## src/rtl/multicycle_control_fsm.sv

```systemverilog
// Main controller of the RV32I multicycle datapath.
// Sequences fetch/decode/execute and drives datapath selects.
module multicycle_control_fsm #(
  parameter logic [3:0] ALU_AND = 4'b0000,
  parameter logic [3:0] ALU_OR  = 4'b0001,
  parameter logic [3:0] ALU_ADD = 4'b0010,
  parameter logic [3:0] ALU_SUB = 4'b0110
) (
  input  logic       clk,
  input  logic       rst_n,
  input  logic [6:0] op,
  input  logic [2:0] funct3,
  input  logic       funct7b5,
  input  logic       zero,
  input  logic       mem_ready,
  output logic       pc_write,
  output logic       adr_src,
  output logic       mem_write,
  output logic       ir_write,
  output logic [1:0] result_src,
  output logic [1:0] alu_src_a,
  output logic [1:0] alu_src_b,
  output logic       reg_write,
  output logic [3:0] alu_control,
  output logic       illegal,
  output logic [3:0] state
);

  typedef enum logic [3:0] {
    S_FETCH    = 4'd0,
    S_DECODE   = 4'd1,
    S_MEMADR   = 4'd2,
    S_MEMREAD  = 4'd3,
    S_MEMWB    = 4'd4,
    S_MEMWRITE = 4'd5,
    S_EXECR    = 4'd6,
    S_EXECI    = 4'd7,
    S_ALUWB    = 4'd8,
    S_BEQ      = 4'd9,
    S_JAL      = 4'd10
  } state_t;

  state_t     state_q;
  state_t     state_d;
  logic [3:0] fn_ctl;
  logic       fn_bad;

  assign state = state_q;

  // State register; reset returns to FETCH at once
  always_ff @(posedge clk or negedge rst_n) begin
    if (!rst_n) state_q <= S_FETCH;
    else        state_q <= state_d;
  end

  // ALU operation for R/I-type execute states
  always_comb begin
    fn_ctl = ALU_ADD;
    fn_bad = 1'b0;
    case (funct3)
      3'b000: fn_ctl = (state_q == S_EXECR && funct7b5)
                       ? ALU_SUB : ALU_ADD;
      3'b111: fn_ctl = ALU_AND;
      3'b110: fn_ctl = ALU_OR;
      default: fn_bad = 1'b1;
    endcase
  end

  // Next state and datapath controls, all forced quiet in reset
  always_comb begin
    state_d     = S_FETCH;
    pc_write    = 1'b0;
    adr_src     = 1'b0;
    mem_write   = 1'b0;
    ir_write    = 1'b0;
    result_src  = 2'b00;
    alu_src_a   = 2'b00;
    alu_src_b   = 2'b00;
    reg_write   = 1'b0;
    alu_control = ALU_AND;
    illegal     = 1'b0;
    case (state_q)
      S_FETCH: begin
        alu_src_b   = 2'b10;
        alu_control = ALU_ADD;
        result_src  = 2'b10;
        ir_write    = mem_ready;
        pc_write    = mem_ready;
        state_d     = mem_ready ? S_DECODE : S_FETCH;
      end
      S_DECODE: begin
        alu_src_a   = 2'b01;
        alu_src_b   = 2'b01;
        alu_control = ALU_ADD;
        case (op)
          7'b0000011: state_d = S_MEMADR;
          7'b0100011: state_d = S_MEMADR;
          7'b0110011: state_d = S_EXECR;
          7'b0010011: state_d = S_EXECI;
          7'b1100011: state_d = S_BEQ;
          7'b1101111: state_d = S_JAL;
          default:    illegal = 1'b1;
        endcase
      end
      S_MEMADR: begin
        alu_src_a   = 2'b10;
        alu_src_b   = 2'b01;
        alu_control = ALU_ADD;
        state_d     = op[5] ? S_MEMWRITE : S_MEMREAD;
      end
      S_MEMREAD: begin
        adr_src = 1'b1;
        state_d = mem_ready ? S_MEMWB : S_MEMREAD;
      end
      S_MEMWB: begin
        result_src = 2'b01;
        reg_write  = 1'b1;
      end
      S_MEMWRITE: begin
        adr_src   = 1'b1;
        mem_write = 1'b1;
        state_d   = mem_ready ? S_FETCH : S_MEMWRITE;
      end
      S_EXECR, S_EXECI: begin
        alu_src_a   = 2'b10;
        alu_src_b   = (state_q == S_EXECI) ? 2'b01 : 2'b00;
        alu_control = fn_ctl;
        illegal     = fn_bad;
        state_d     = fn_bad ? S_FETCH : S_ALUWB;
      end
      S_ALUWB: begin
        reg_write = 1'b1;
      end
      S_BEQ: begin
        alu_src_a   = 2'b10;
        alu_control = ALU_SUB;
        illegal     = (funct3 != 3'b000);
        pc_write    = zero && (funct3 == 3'b000);
      end
      S_JAL: begin
        alu_src_a   = 2'b01;
        alu_src_b   = 2'b10;
        alu_control = ALU_ADD;
        pc_write    = 1'b1;
        state_d     = S_ALUWB;
      end
      default: state_d = S_FETCH;
    endcase
    if (!rst_n) begin
      pc_write    = 1'b0;
      adr_src     = 1'b0;
      mem_write   = 1'b0;
      ir_write    = 1'b0;
      result_src  = 2'b00;
      alu_src_a   = 2'b00;
      alu_src_b   = 2'b00;
      reg_write   = 1'b0;
      alu_control = ALU_ADD;
      illegal     = 1'b0;
    end
  end

endmodule
```

## config.mk

```make
export PLATFORM = ihp-sg13g2
export DESIGN_NAME = multicycle_control_fsm
export DESIGN_NICKNAME = d
export VERILOG_FILES = /design/src/rtl/multicycle_control_fsm.sv
export SDC_FILE = /design/constraint.sdc
export NUM_CORES = 1
export LEC_CHECK = 0
export ABC_CLOCK_PERIOD_IN_PS = 1600
export BUFFER_PORTS_ARGS = -buffer_cell sg13g2_buf_4
export CELL_PAD_IN_SITES_DETAIL_PLACEMENT = 0
export CELL_PAD_IN_SITES_GLOBAL_PLACEMENT = 2
export CORE_UTILIZATION = 28
export DETAILED_ROUTE_END_ITERATION = 8
export GPL_TIMING_DRIVEN = 0
export PLACE_DENSITY_LB_ADDON = 0.12
export SYNTH_ARGS = -nofsm -noshare
export SYNTH_HDL_FRONTEND = slang
export SYNTH_SLANG_ARGS = --single-unit
export TNS_END_PERCENT = 5
```

## constraint.sdc

```tcl
create_clock -name clk -period 1.6 [get_ports clk]
set_clock_uncertainty 0.2 [all_clocks]
set_input_delay 0.32 -clock clk [delete_from_list [all_inputs] [get_ports clk]]
set_output_delay 0.32 -clock clk [all_outputs]
set_load 0.02 [all_outputs]
```

## ihp-sg13g2_excerpts/config.mk

```make
# Excerpt of ihp-sg13g2/config.mk
# The design's config.mk overrides what is set with ?=.
export DONT_USE_CELLS += \
sg13g2_lgcp_1 \
sg13g2_sighold \
sg13g2_slgcp_1 \
sg13g2_dfrbp_2
export IO_PLACER_V ?= Metal2
export IO_PLACER_H ?= Metal3
export MIN_ROUTING_LAYER    ?= Metal2
export MAX_ROUTING_LAYER    ?= Metal5
```

## ihp-sg13g2_excerpts/tech.lef

```lef
# Excerpt of ihp-sg13g2/lef/sg13g2_tech.lef
LAYER Metal1
  TYPE ROUTING ;
  DIRECTION HORIZONTAL ;
  PITCH 0.42 ;
  WIDTH 0.16 ;
END Metal1
LAYER Metal2
  TYPE ROUTING ;
  DIRECTION VERTICAL ;
  PITCH 0.48 ;
  WIDTH 0.20 ;
END Metal2
LAYER Metal3
  TYPE ROUTING ;
  DIRECTION HORIZONTAL ;
  PITCH 0.42 ;
  WIDTH 0.20 ;
END Metal3
LAYER Metal4
  TYPE ROUTING ;
  DIRECTION VERTICAL ;
  PITCH 0.48 ;
  WIDTH 0.20 ;
END Metal4
LAYER Metal5
  TYPE ROUTING ;
  DIRECTION HORIZONTAL ;
  PITCH 0.42 ;
  WIDTH 0.20 ;
END Metal5
# Excerpt of ihp-sg13g2/lef/sg13g2_stdcell.lef
SITE CoreSite
  CLASS CORE ;
  SIZE 0.48 BY 3.78 ;
END CoreSite
```

## ihp-sg13g2_excerpts/setRC.tcl

```tcl
# Excerpt of ihp-sg13g2/setRC.tcl
# Resistance in kohm and capacitance in pF, per um of wire. Final timing uses extracted values instead.
set_layer_rc -layer Metal2 -resistance 2.53519E-03 -capacitance 1.69121E-04
set_layer_rc -layer Metal3 -resistance 1.54329E-03 -capacitance 1.82832E-04
set_layer_rc -layer Metal4 -resistance 6.31424E-04 -capacitance 1.66454E-04
set_layer_rc -layer Metal5 -resistance 6.84051E-04 -capacitance 8.57431E-05
set_wire_rc -signal -resistance 2.07259E-03 -capacitance 1.73072E-04
set_wire_rc -clock -resistance 2.48603E-03 -capacitance 1.44812E-04
```

## ihp-sg13g2_excerpts/cells.lib

```liberty
/* An excerpt, not the whole library; the values are those that the flow read. Cells: for some kinds
   of gate, the type with the most instances after synthesis of run 1. It also covers part of the
   worst setup path after synthesis of run 1. Some of that path's arcs have their delay table, with
   only the index points near the path's slews and loads. Everything else is left out. */
/* ihp-sg13g2/lib/sg13g2_stdcell_typ_1p20V_25C.lib */
library (sg13g2_stdcell_typ_1p20V_25C) {
  delay_model : table_lookup;
  capacitive_load_unit (1,pf);
  leakage_power_unit : "1pW";
  time_unit : "1ns";
  voltage_unit : "1V";
  input_threshold_pct_fall : 50;
  input_threshold_pct_rise : 50;
  nom_temperature : 25;
  nom_voltage : 1.2;
  output_threshold_pct_fall : 50;
  output_threshold_pct_rise : 50;
  slew_lower_threshold_pct_fall : 20;
  slew_lower_threshold_pct_rise : 20;
  slew_upper_threshold_pct_fall : 80;
  slew_upper_threshold_pct_rise : 80;
  operating_conditions (sg13g2_stdcell_typ_1p20V_25C) {
    process : 1;
    temperature : 25;
    voltage : 1.2;
  }
  lu_table_template (TIMING_DELAY_7x7ds1) {
    variable_1 : input_net_transition;
    variable_2 : total_output_net_capacitance;
  }
  cell (sg13g2_a21oi_1) {
    area : 9.072;
    cell_leakage_power : 114.477;
    pin (Y) {
      direction : "output";
      function : "!((A1*A2)+B1)";
    }
    pin (A1) {
      direction : "input";
      capacitance : 0.00301392;
    }
    pin (A2) {
      direction : "input";
      capacitance : 0.00304949;
    }
    pin (B1) {
      direction : "input";
      capacitance : 0.00287829;
    }
  }
  cell (sg13g2_and2_1) {
    area : 9.072;
    pin (X) {
      direction : "output";
      function : "(A*B)";
      timing () {
        related_pin : "B";
        timing_sense : positive_unate;
        timing_type : combinational;
        cell_rise (TIMING_DELAY_7x7ds1) {
          index_1 ("0.174, 0.3294, 0.6408");
          index_2 ("0.001, 0.0234, 0.039");
          values ( \
            "0.12286, 0.19369, 0.237393", \
            "0.153264, 0.226618, 0.270243", \
            "0.194895, 0.275986, 0.319144" \
          );
        }
      }
    }
    pin (A) {
      direction : "input";
      capacitance : 0.00254256;
    }
    pin (B) {
      direction : "input";
      capacitance : 0.00253612;
    }
  }
  cell (sg13g2_dfrbpq_1) {
    area : 48.9888;
    pin (Q) {
      direction : "output";
      function : "IQ";
      timing () {
        related_pin : "CLK";
        timing_sense : non_unate;
        timing_type : rising_edge;
        cell_fall (TIMING_DELAY_7x7ds1) {
          index_1 ("0.0186, 0.0966");
          index_2 ("0.0234, 0.039, 0.0648, 0.108");
          values ( \
            "0.209118, 0.243731, 0.300859, 0.396453", \
            "0.246853, 0.281603, 0.338701, 0.434144" \
          );
        }
      }
    }
    pin (CLK) {
      direction : "input";
      capacitance : 0.00276968;
    }
    pin (D) {
      direction : "input";
      capacitance : 0.00141962;
    }
    pin (RESET_B) {
      direction : "input";
      capacitance : 0.00508666;
    }
    ff (IQ,IQN) {
      clear : "RESET_B'";
      clocked_on : "CLK";
      next_state : "D";
    }
  }
  cell (sg13g2_inv_1) {
    area : 5.4432;
    pin (Y) {
      direction : "output";
      function : "!(A)";
      timing () {
        related_pin : "A";
        timing_sense : negative_unate;
        timing_type : combinational;
        cell_rise (TIMING_DELAY_7x7ds1) {
          index_1 ("0.0186, 0.0966, 0.174");
          index_2 ("0.001, 0.0234");
          values ( \
            "0.0205647, 0.0848969", \
            "0.0398334, 0.127379", \
            "0.0494593, 0.16103" \
          );
        }
      }
    }
    pin (A) {
      direction : "input";
      capacitance : 0.00286745;
    }
  }
  cell (sg13g2_nand3_1) {
    area : 9.072;
    pin (Y) {
      direction : "output";
      function : "!(A*B*C)";
      timing () {
        related_pin : "B";
        timing_sense : negative_unate;
        timing_type : combinational;
        cell_fall (TIMING_DELAY_7x7ds1) {
          index_1 ("0.0186, 0.0966, 0.174");
          index_2 ("0.001, 0.0234");
          values ( \
            "0.0533148, 0.188643", \
            "0.0793009, 0.223065", \
            "0.0964369, 0.254611" \
          );
        }
      }
    }
    pin (A) {
      direction : "input";
      capacitance : 0.00287977;
    }
    pin (B) {
      direction : "input";
      capacitance : 0.00300949;
    }
    pin (C) {
      direction : "input";
      capacitance : 0.00297917;
    }
  }
  cell (sg13g2_nor2_1) {
    area : 7.2576;
    cell_leakage_power : 82.9235;
    pin (Y) {
      direction : "output";
      function : "!(A+B)";
      timing () {
        related_pin : "B";
        timing_sense : negative_unate;
        timing_type : combinational;
        cell_rise (TIMING_DELAY_7x7ds1) {
          index_1 ("0.0966, 0.174");
          index_2 ("0.001, 0.0234, 0.039");
          values ( \
            "0.0583183, 0.203188, 0.293381", \
            "0.0706742, 0.236449, 0.327929" \
          );
        }
      }
    }
    pin (A) {
      direction : "input";
      capacitance : 0.00304068;
    }
    pin (B) {
      direction : "input";
      capacitance : 0.00291906;
    }
  }
  cell (sg13g2_o21ai_1) {
    area : 9.072;
    cell_leakage_power : 126.64;
    pin (Y) {
      direction : "output";
      function : "!((A1+A2)*B1)";
    }
    pin (A1) {
      direction : "input";
      capacitance : 0.00337155;
    }
    pin (A2) {
      direction : "input";
      capacitance : 0.0033406;
    }
    pin (B1) {
      direction : "input";
      capacitance : 0.00320963;
    }
  }
}
```

# Use of the excerpt's cells after synthesis of run 1
[synth_cell_usage] cell_type="o21ai_1" count=9 total_area_um2=81.6
[synth_cell_usage] cell_type="nor2_1" count=8 total_area_um2=58.1
[synth_cell_usage] cell_type="a21oi_1" count=6 total_area_um2=54.4
[synth_cell_usage] cell_type="nand3_1" count=6 total_area_um2=54.4
[synth_cell_usage] cell_type="and2_1" count=5 total_area_um2=45.4
[synth_cell_usage] cell_type="dfrbpq_1" count=4 total_area_um2=196.0
[synth_cell_usage] cell_type="inv_1" count=3 total_area_um2=16.3
[synth_cell_usage] cell_type="types not in the excerpt (26)" count=49 total_area_um2=580.5
[synth_cell_usage] cell_type="total" count=90 total_area_um2=1086.7

# Slew, load and delay along the worst setup path after synthesis of run 1
# No wires, ideal clock.
[synth_path_start] path_type="reg-to-output" launch_clock_arrival_ns=0.0000
[synth_arcs] cell_type="dfrbpq_1" pins="CLK->Q" edges="rise->fall" in_slew_ns=0.0000 fanout=3 load_cap_pF=0.0396 arc_delay_ns=0.2360 t_out_ns=0.2360
[synth_arcs] cell_type="inv_1" pins="A->Y" edges="fall->rise" in_slew_ns=0.1268 fanout=5 load_cap_pF=0.0173 arc_delay_ns=0.1142 t_out_ns=0.3502
[synth_arcs] cell_type="nand3_1" pins="B->Y" edges="rise->fall" in_slew_ns=0.0946 fanout=3 load_cap_pF=0.0085 arc_delay_ns=0.1267 t_out_ns=0.4769
[synth_arcs] cell_type="nor2_1" pins="B->Y" edges="fall->rise" in_slew_ns=0.1001 fanout=2 load_cap_pF=0.0226 arc_delay_ns=0.1994 t_out_ns=0.6763
[synth_arcs] cell_type="and2_1" pins="B->X" edges="rise->rise" in_slew_ns=0.2041 fanout=1 load_cap_pF=0.0200 arc_delay_ns=0.1892 t_out_ns=0.8655
[synth_path_end] arrival_time_ns=0.8655 required_time_ns=1.0800 slack_ns=0.2145

==> results of run 1 <==
[per-stage QoR]
| step | util [%] | setup TNS, ns | worst slack, ns |
|---|---|---|---|
| detailed placement | 42.6 | -0.0988 | -0.0386 |
| floorplan | - | 0 | 0.214 |
| finish | 46.8 | 0 | 0.0258 |
| CTS | 45.7 | -0.00926 | -0.00926 |
| global route | 46.8 | -0.0607 | -0.0355 |
| global placement | 41.8 | 0 | 0.0979 |
[final cells by class]
class | count | area (sq um)
sequential | 4 | 203
multi-input combinational | 77 | 769
inverter | 4 | 23.6
fill | 241 | 1990
buffer | 3 | 45.4
tie | 1 | 7.26
timing repair buffer | 53 | 677
clock buffer | 3 | 27.2
[cell families (layout without fill, tap and decap cells)]
kind of cell              Yosys count  count (layout)  share of synthesized area, %
and+or+nand+nor                    51              51                          44.6
DFF                                 4               4                          18.0
other                               1               1                         0.668
muxes                               2               2                          3.51
xor gates and xnor gates            2               2                          2.67
AOI/OAI and AO/OA                  22              22                          20.0
buffers and inverters               8              63                          10.5
[worst max-delay path, stage by stage, from the launching register on]
cell and delay [ns]:
dfrbpq_2 0.24, nor2b_2 0.15, buf_8 0.09, nand2_2 0.05
or4_1 0.21, o21ai_1 0.05, buf_4 0.13
[synth_stat cells, drive strengths merged]
cell,number
dfrbpq,4
o21ai,9
or2,3
nor2b,3
a21oi,6
mux2,2
nor2,9
inv,4
xnor2,1
a22oi,4
nor3,7
tielo,1
buf,4
nand3b,1
nand2,6
and2,5
nand4,2
a21o,3
xor2,1
nand3,6
nand2b,6
or4,1
nor4,2
[where the power goes]
| group | total [mW] | internal, mW | switching [mW] |
|---|---|---|---|
| Combinational | 0.159 | 0.0856 | 0.0733 |
| Sequential | 0.149 | 0.143 | 0.00621 |
| Clock | 0.0598 | 0.0365 | 0.0232 |
[layer usage]
metal	vias up	share of wire (%)	wire (microns)	global-route usage [%]
Metal5	-	0	0	0
Metal4	0	3.3	108	0
Metal3	21	45	1480	7.38
Metal2	342	52	1730	12.7
Metal1	429	-	-	-
[path summary, 6_finish.rpt]
kind | startpoint | to | cells after the start
max | state[0] | illegal | 6
min | op[4] | state[2] | 3
max reg2reg | state[0] | state[0] | 12
min reg2reg | state[3] | state[0] | 3
max in group asynchronous | rst_n | state[1] | 2
min in group asynchronous | rst_n | state[0] | 2
[what timing repair did]
action                                  4_1_cts  5_1_grt
pin swaps                                     1        6
setup buffers                                11        5
endpoints found under the setup margin        9        9
resized for setup                             6        6
==> summary.md, run 1 <==
| Metric | Value |
|---|---|
| Outcome | `completed` |
| Area contributors post-synth | `dfrbpq_1 (18%), o21ai_1 (7.5%), nor2_1 (5.3%)` |
| CP max FO | `8` |
| Worst hold path type | `primary input to flop` |
| Routed Antenna Nets | `0` |
| Max-fanout violation count | `0` |
| RSZ-0062 raised after global routing | `true` |
| Worst-case clock buffer depth | `2` |
| Overflow after GRT | `0` |
| Data arrival time at the worst-slack endpoint | `~1.1 ns` |
| Endpoints failing setup | `0` |
| CTS clk-pin slew, worst paths | `approximately 0.030 ns` |
| Nets | `162` |
| Setup slack, reg-to-reg | `roughly 0.12 ns` |
| Top Ports | `35` |
| Register area share after synthesis | `18.0%` |
| VDD IR-drop max | `0.461 mV` |
| H-tree Lvls | `1` |
| Share of layout cells above drive strength 1 | `a little under two fifths` |
| Critical path required time | `around 1.1 ns` |
| Pwr per Cell Area | `around 210 mW/mm^2` |
| DRT iter0 DRCs | `40` |
| Type of origin of the critical path | `flop` |
| Via density | `between 5 and 6` |
| Gr usage total | `~4.8%` |
| Flop and latch count out of synthesis | `4` |
| Gpl congestion | `~0.50` |
| Syn_nets | `between 100 and 150` |
| Drt drc | `0` |
| Area grow syn2layout | `61.3%` |
| WS Path Type | `flop to output pin` |
| Least-Margin Pin Slew | `~0.17 ns` |
| Buffers on Ports | `33` |
| Die W | `approximately 97 microns` |
| Top-area cell type share of the netlist area | `18.0%` |
| Mapped Cells | `90` |
| Core Rows | `16` |
| Leading area contributor after synthesis | `dfrbpq_1` |
| Most frequent cells in the layout | `buf_4 (34), buf_1 (16), o21ai_1 (9), nor2_1 (8)` |
| Max Cap Viol | `0` |
| Leak | `136 nW` |
| Max Clk Rate | `635 MHz` |
| TritonCTS Buffers | `3` |
| DP Area | `around 0.0016 sq mm` |
| Finished Layout Cells | `about 150` |
| Setup crit end kind | `output pin` |
| Hold Slack | `0.159 ns` |
| Skew-Pair Late Insertion Delay | `0.13 ns` |
| N_taps | `0` |
| Most common cell after layout, fill and taps aside | `buf_4` |
| Unique masters post-synth | `33` |
| CTS tree | `done` |
| Min Clock Period, post-route | `between 1.5 and 2 ns` |
| Starting Density | `approximately 29%` |
| Final Hold Viols | `0` |
| Initial antenna violation count | `0` |
| Slew Limit Headroom | `93.3%` |
| CTS sink count | `4` |
| Vias in the first global route | `809` |
| Die area | `between 0.009 and 0.01 sq mm` |
| Period utilization | `a little over nine tenths` |
| Wire per inst | `roughly 23 microns` |
| Mean Syn Cell Area | `12.1 sq um` |
| Post-Syn Area | `between 0.001 and 0.0015 sq mm` |
| Number of flip-flops under the largest register name | `4` |
| Slew Viols, Final | `0` |
| Final wirelength | `around 3300 microns` |
| Clock root buffer master | `buf_2` |
| Largest net degree at the start of global routing | `9` |
| Core Box Area | `~0.0037 sq mm` |
| Dpl cells | `approximately 130` |
| Overall Power | `around 0.37 mW` |
| Vias | `between 700 and 800` |
| First-pass GRT wire length | `5100 microns` |
| N_diodes | `0` |
| Die Span Y | `a little under 100 microns` |
| DPL Wire Length | `2710 microns` |
| Post-route cell area | `0.00175 sq mm` |
| Ys Warns | `1` |
| Post-CTS Hold Buffers | `0` |
| Initial DRT Pass Iterations | `4` |
Power figures use the tool's default switching activity.
==> run 2: changes to the inputs <==
Settings changed: ABC_AREA set to 1, BUFFER_PORTS_ARGS -buffer_cell sg13g2_buf_4 to -buffer_cell sg13g2_buf_2, CORE_UTILIZATION 28 to 24, SETUP_SLACK_MARGIN set to 0.2.
==> run 2 against run 1 <==
Net effect:
- hold slack gained 0.030 ns
- largest cell class unchanged
- largest power group is now sequential cells
- global-route usage fell by 0.33 points
- synthesized cell count grew 17%
- non-clock buffer count unchanged
- final cell count rose by 12%
- sequential power is essentially flat
- power fell by 5.0%
- worst setup slack gained 0.13 ns
- highest routed layer unchanged
- count of clock-buffer cells in the layout stayed put
==> summary.md, run 2 <==
| Metric | Value |
|---|---|
| Outcome | `completed` |
| Slew Limit Headroom | `91.7% (-1.5 points)` |
| Vias in the first global route | `849 (+4.9%)` |
| Core Rows | `16 (unchanged)` |
| Most common cell after layout, fill and taps aside | `buf_2` |
| Worst hold path type | `primary input to flop` |
| Core Box Area | `0.00386 sq mm (+3.1%)` |
| Syn_nets | `120 (+14%)` |
| N_taps | `0 (unchanged)` |
| Die W | `99.1 microns (+1.9%)` |
| Number of flip-flops under the largest register name | `4 (unchanged)` |
| Final wirelength | `3100 microns (-6.5%)` |
| CTS clk-pin slew, worst paths | `0.03 ns (about the same)` |
| Worst Setup SP | `op[2]` |
| Data arrival time at the worst-slack endpoint | `0.93 ns (-0.12 ns)` |
| Mean Syn Cell Area | `9.40 sq um (-22%)` |
| Nets | `180 (+11%)` |
| Gpl congestion | `0.480 (-3.2%)` |
| Worst-case clock buffer depth | `2 (unchanged)` |
| Endpoints failing setup | `0 (unchanged)` |
| Leading area contributor after synthesis | `dfrbpq_1` |
| Min Clock Period, post-route | `1.45 ns (-0.126 ns)` |
| Setup crit end kind | `output pin` |
| DPL Wire Length | `2540 microns (-6.4%)` |
| Flop and latch count out of synthesis | `4 (unchanged)` |
| Clock root buffer master | `buf_2` |
| R2r startpoint | `state[3]` |
| Initial antenna violation count | `0 (unchanged)` |
| Type of origin of the critical path | `primary input` |
| Worst r2r dst | `state[2]` |
| Top-area cell type share of the netlist area | `19.9% (+1.8 points)` |
| Slew Viols, Final | `0 (unchanged)` |
| Initial DRT Pass Iterations | `4 (unchanged)` |
| Buffers on Ports | `33 (unchanged)` |
| Die Span Y | `99.1 microns (+1.9%)` |
| Wire per inst | `19.0 microns (-17%)` |
| Period utilization | `90.5% (-7.9 points)` |
| Area grow syn2layout | `53.9%` |
| Vias | `796 (+0.51%)` |
| Via density | `4.88 (-11%)` |
| N_diodes | `0 (unchanged)` |
| RSZ-0062 raised after global routing | `true` |
| Largest net degree at the start of global routing | `9 (unchanged)` |
| Most frequent cells in the layout | `buf_2 (38), buf_1 (20), nand2_1 (18), inv_1 (16), nor2_1 (16)` |
| Skew-Pair Late Insertion Delay | `0.13 ns (about the same)` |
| Max Cap Viol | `0 (unchanged)` |
| CP max FO | `3 (-5)` |
| Main synth FF type | `dfrbpq_1` |
| Hold path depth | `3 (unchanged)` |
| DRT iter0 DRCs | `17 (-57%)` |
| Setup_tns | `0 ns (unchanged)` |
| Commonest cells in the netlist | `nand2_1 (20), nor2_1 (19), inv_1 (17)` |
| Overall Power | `0.349 mW (-5.0%)` |
| Leak | `146 nW (+7.1%)` |
| Area contributors post-synth | `dfrbpq_1 (20%), nand2_1 (15%), nor2_1 (14%)` |
| Setup slack, reg-to-reg | `0.46 ns (+0.34 ns)` |
| Least-Margin Pin Slew | `0.207 ns (+0.0381 ns)` |
| Max Clk Rate | `690 MHz (+8.7%)` |
| TritonCTS Buffers | `3 (unchanged)` |
| Die area | `0.00983 sq mm (+3.8%)` |
| Unique masters post-synth | `17 (-48%)` |
| CTS sink count | `4 (unchanged)` |
| Gr usage total | `4.50% (-0.33 points)` |
| Starting Density | `25.6% (-3.5 points)` |
| CTS tree | `done` |
| Final Hold Viols | `0 (unchanged)` |
| First-pass GRT wire length | `4920 microns (-3.4%)` |
| Routed Antenna Nets | `0 (unchanged)` |
| CP max stage cell | `nand2_1` |
| Crit-path cells | `buf_2, inv_1, nand2_1, nor2_1, nand2_1, nand2_1, nor2_1, nor2_1, nor2b_1, buf_2` |
| Post-CTS Hold Buffers | `0 (unchanged)` |
| H-tree Lvls | `1 (unchanged)` |
| Overflow after GRT | `0 (unchanged)` |
| Top Ports | `35 (unchanged)` |
| Register area share after synthesis | `19.9% (+1.8 points)` |
| Share of layout cells above drive strength 1 | `35.0% (-3.0 points)` |
| Most frequent cell after synthesis | `nand2_1` |
| Worst path max stage delay | `0.09 ns (-0.15 ns)` |
| HP Start | `op[4]` |
| End of the worst hold path | `state[2]` |
| Mapped Cells | `105 (+17%)` |
| WS Path Type | `primary input to output pin` |
| VDD IR-drop max | `4.00 mV (+770%)` |
| Critical path required time | `1.08 ns (about the same)` |
| Pwr per Cell Area | `230 mW/mm^2 (+9.7%)` |
| Post-Syn Area | `987 sq um (-9.2%)` |
| Drt drc | `0 (unchanged)` |
| Max-fanout violation count | `0 (unchanged)` |
| Worst Reg-to-Reg Cells | `6 (-6)` |
| Ys Warns | `1 (unchanged)` |
[run 2: critical path, delay by kind of cell]
| kind | cells | cell delay [ns] |
|---|---|---|
| AND/OR/NAND/NOR | 7 | 0.41 |
| buffers and inverters | 3 | 0.18 |
[run 2: worst max-delay path by stage]
stage / to / slack, ns / cells after the start
after floorplan: illegal / 0.22 / 8
after global placement: pc_write / 0.1 / 6
after detailed placement: alu_control[0] / 0.08 / 5
after CTS: illegal / 0.14 / 8
after global routing: illegal / 0.05 / 7
final: illegal / 0.15 / 10
[run 2: area by class of cell]
type / instances / area, sq um
Fill cell: 302 / 2340
Inverter: 20 / 120
Clock buffer: 3 / 27.2
Timing Repair Buffer: 55 / 470
Multi-Input combinational cell: 79 / 684
Buffer: 1 / 7.26
Sequential cell: 4 / 203
Tie cell: 1 / 7.26
[run 2: timing repair]
| item | in CTS | in global routing |
|---|---|---|
| gates cloned | 0 | 0 |
| setup endpoints to repair | 12 | 15 |
| gates resized for setup | 13 | 0 |
| setup buffers | 16 | 5 |
| pin swaps | 8 | 4 |
[run 2: layer usage]
metal / GRT usage (%) / routed length (microns) / vias to the layer above
Metal1: - / - / 451
Metal2: 11.8 / 1800 / 339
Metal3: 6.82 / 1270 / 6
Metal4: 0 / 25 / 0
Metal5: 0 / 0 / -
[run 2: metrics by stage]
step	area, sq um	utilization (%)	hold slack (ns)	worst slack [ns]	std cells
3_3_place_gp	1290	33.3	0.323	0.0962	138
2_1_floorplan	987	-	0.217	0.218	105
4_1_cts	1480	38.4	0.193	0.140	158
5_1_grt	1520	39.3	0.187	0.0512	163
3_5_place_dp	1290	33.5	0.331	0.0820	139
6_report	1520	39.3	0.189	0.152	163
[run 2: cells by family (layout without fill, tap and decap cells)]
logic type	after synthesis	after routing	share of synthesized area [%]
buf+inv	21	79	12.7
flops	4	4	19.9
simple gates	66	66	54.8
other cells	1	1	0.735
compound gates	13	13	11.9
[run 2: power by group]
part	total (mW)	switching, mW	internal, mW
Combinational	0.142	0.0836	0.0588
Sequential	0.149	0.00403	0.145
Clock	0.0580	0.0214	0.0364
==> run 3: changes to the inputs <==
--- a/config.mk
+++ b/config.mk
@@ -8,3 +8,3 @@
 export ABC_AREA = 1
-export ABC_CLOCK_PERIOD_IN_PS = 1600
+export ABC_CLOCK_PERIOD_IN_PS = 1800
 export BUFFER_PORTS_ARGS = -buffer_cell sg13g2_buf_2
==> constraint.sdc (replaced) <==
create_clock -name clk -period 1.8 [get_ports clk]
set_clock_uncertainty 0.2 [all_clocks]
set_input_delay 0.18 -clock clk [delete_from_list [all_inputs] [get_ports clk]]
set_output_delay 0.18 -clock clk [all_outputs]
set_load 0.02 [all_outputs]
==> run 3 against run 2 <==
Net effect:
- register-to-register slack gained 0.05 ns
- clock power fell by 11%
- critical path depth shrank 3
- design area is 11% lower
- largest cell class unchanged
- hold slack got worse by 0.14 ns
- count of clock-buffer cells in the layout did not move
- non-clock buffer count down 17
- die area is the same
==> summary.md, run 3 (synthesis results as in run 2) <==
| Metric | Value |
|---|---|
| Outcome | `completed` |
| Setup_tns | `0 ns (unchanged)` |
| Worst hold path type | `primary input to flop` |
| TritonCTS Buffers | `3 (unchanged)` |
| Skew-Pair Late Insertion Delay | `0.13 ns (about the same)` |
| Period utilization | `around 80%` |
| CTS tree | `done` |
| Pwr per Cell Area | `219 mW/mm^2 (-4.8%)` |
| Final wirelength | `2900 microns (-6.2%)` |
| Worst Setup Slack, final | `0.336 ns (+0.185 ns)` |
| N_taps | `0 (unchanged)` |
| Overflow after GRT | `0 (unchanged)` |
| Drt drc | `0 (unchanged)` |
| Die area | `0.00983 sq mm (unchanged)` |
| Max Cap Viol | `0 (unchanged)` |
| Worst path bufs/invs | `4 (+1)` |
| Most frequent cells in the layout | `buf_2 (36), nand2_1 (19), nor2_1 (18), inv_1 (17), nand3_1 (12)` |
| Most common cell after layout, fill and taps aside | `buf_2` |
| Setup crit end kind | `output pin` |
| Worst Reg-to-Reg Cells | `7 (+1)` |
| Leak | `155 nW (+6.1%)` |
| Buffers on Ports | `33 (unchanged)` |
| Gr usage total | `4.24% (-0.26 points)` |
| Worst Setup SP | `state[1]` |
| Initial DRT Pass Iterations | `4 (unchanged)` |
| DRT iter0 DRCs | `29 (+12)` |
| Setup slack, reg-to-reg | `0.51 ns (+0.05 ns)` |
| Slew Viols, Final | `0 (unchanged)` |
| Max-fanout violation count | `0 (unchanged)` |
| Via density | `5.09 (+4.2%)` |
| Type of origin of the critical path | `flop` |
| P_int | `0.204 mW (-15%)` |
| Worst r2r dst | `state[2]` |
| Largest net degree at the start of global routing | `9 (unchanged)` |
| Die W | `99.1 microns (unchanged)` |
| First-pass GRT wire length | `4610 microns (-6.4%)` |
| Seq pwr share | `44.8% (+2.2 points)` |
| Data arrival time at the worst-slack endpoint | `1.08 ns (+0.15 ns)` |
| Psw | `0.0930 mW (-15%)` |
| Initial antenna violation count | `0 (unchanged)` |
| Hold Slack | `0.0492 ns (-0.140 ns)` |
| Core Box Area | `0.00386 sq mm (unchanged)` |
| CTS clk-pin slew, worst paths | `0.03 ns (about the same)` |
| Worst path max stage delay | `0.27 ns (+0.18 ns)` |
| R2r startpoint | `state[0]` |
| Top Ports | `35 (unchanged)` |
| Fin util | `35.2% (-4.2 points)` |
| HP Start | `op[4]` |
| Multi-input gate area in the final layout | `666 sq um (-2.7%)` |
| WS Path Type | `flop to output pin` |
| Combinational Power Share | `37.8% (-3.0 points)` |
| Worst slack, placed | `0.429 ns (+0.347 ns)` |
| Worst-case clock buffer depth | `2 (unchanged)` |
| Starting Density | `25.6% (unchanged)` |
| Critical path required time | `1.42 ns (+0.34 ns)` |
| # fillers | `304 (+0.66%)` |
| Final Hold Viols | `0 (unchanged)` |
| Share of layout cells above drive strength 1 | `30.8% (-4.1 points)` |
| DPL Wire Length | `2540 microns (unchanged)` |
| Clock root buffer master | `buf_2` |
| Cell family with most CP delay | `buffers and inverters` |
| N_diodes | `0 (unchanged)` |
| CP max FO | `7 (+4)` |
| Switch share | `31.3% (+0.066 points)` |
| Slew Limit Headroom | `90.8% (-0.95 points)` |
| H-tree Lvls | `1 (unchanged)` |
| Core Rows | `16 (unchanged)` |
| Clock share of power | `17.5% (+0.9 points)` |
| Max Clk Rate | `683 MHz` |
| Least-Margin Pin Slew | `0.231 ns (+0.0237 ns)` |
| Crit-path cells | `inv_1, nor2_2, inv_1, nor2_1, inv_1, a21oi_1, buf_2` |
| Reg area | `196 sq um (-3.6%)` |
| Routed Antenna Nets | `0 (unchanged)` |
| End of the worst hold path | `state[2]` |
| Die Span Y | `99.1 microns (unchanged)` |
| CP max stage cell | `dfrbpq_1` |
| CTS sink count | `4 (unchanged)` |
| Nets | `163 (-9.4%)` |
| RSZ-0062 raised after global routing | `true` |
| Vias | `743 (-6.7%)` |
| Cell mode on critical path | `inv_1` |
| VDD IR-drop max | `1.33 mV (-67%)` |
| Area grow syn2layout | `37.5%` |
| Vias in the first global route | `773 (-9.0%)` |
| Hold path depth | `3 (unchanged)` |
| Gpl congestion | `0.480 (unchanged)` |
| Endpoints failing setup | `0 (unchanged)` |
| Number of flip-flops under the largest register name | `4 (unchanged)` |
| Min Clock Period, post-route | `approximately 1.5 ns` |
| Wire per inst | `19.9 microns (+4.7%)` |
run 3: cell count changes in the layout (fill, tap and decap cells not counted), sizes merged:
| cell | delta |
|---|---|
| buf | -17 |
run 3: cell type report:
type / instances / area share [%]
Buffer: 1 / 0.535
Clock buffer: 3 / 2.01
Inverter: 20 / 8.69
Multi-Input combinational cell: 79 / 49.1
Sequential cell: 4 / 14.4
Tie cell: 1 / 0.535
Timing Repair Buffer: 38 / 24.7
run 3: worst register-to-register path, stage delays in order, from the launching register on:
cell and delay [ns]:
dfrbpq_1 0.25, inv_4 0.05, nor2_2 0.10, inv_2 0.05
nor2_2 0.11, buf_1 0.14, nand3_1 0.14, o21ai_1 0.12
run 3: how the worst max path moves through the flow:
stage                        end  slack (ns)  cells after the start
floorplan                illegal        0.56                      8
global placement    alu_src_b[0]        0.44                      7
detailed placement  alu_src_b[0]        0.43                      7
CTS                 alu_src_b[0]        0.28                      7
global route        alu_src_a[0]        0.19                      7
finish              alu_src_b[1]        0.34                      7
run 3: metrics by stage:
step | instance area (sq um) | std cells | power [mW]
after global placement | 1290 | 138 | 0.239
after floorplan | 987 | 105 | 0.194
after global routing | 1360 | 146 | 0.320
final | 1360 | 146 | 0.297
after CTS | 1320 | 142 | 0.293
after detailed placement | 1290 | 139 | 0.240
run 3: timing repair:
item	4_1_cts	5_1_grt
setup buffers	0	4
resized for setup	0	2
setup endpoints to repair	0	7
hold buffers	0	0
run 3: per-layer routing:
metal | part of all wire [%] | routed length (microns) | GRT usage (%) | up-vias
Metal1 | - | - | - | 415
Metal2 | 56 | 1640 | 11.0 | 326
Metal3 | 44 | 1270 | 6.52 | 2
Metal4 | 0 | 0 | 0 | 0
Metal5 | 0 | 0 | 0 | -
run 3: power by group through the flow:
stage	clock network, mW	registers (mW)	logic, mW
global placement	0	0.134	0.105
global route	0.0609	0.134	0.125
detailed placement	0	0.134	0.107
finish	0.0519	0.133	0.112
CTS	0.0531	0.133	0.107
floorplan	0	0.136	0.0582
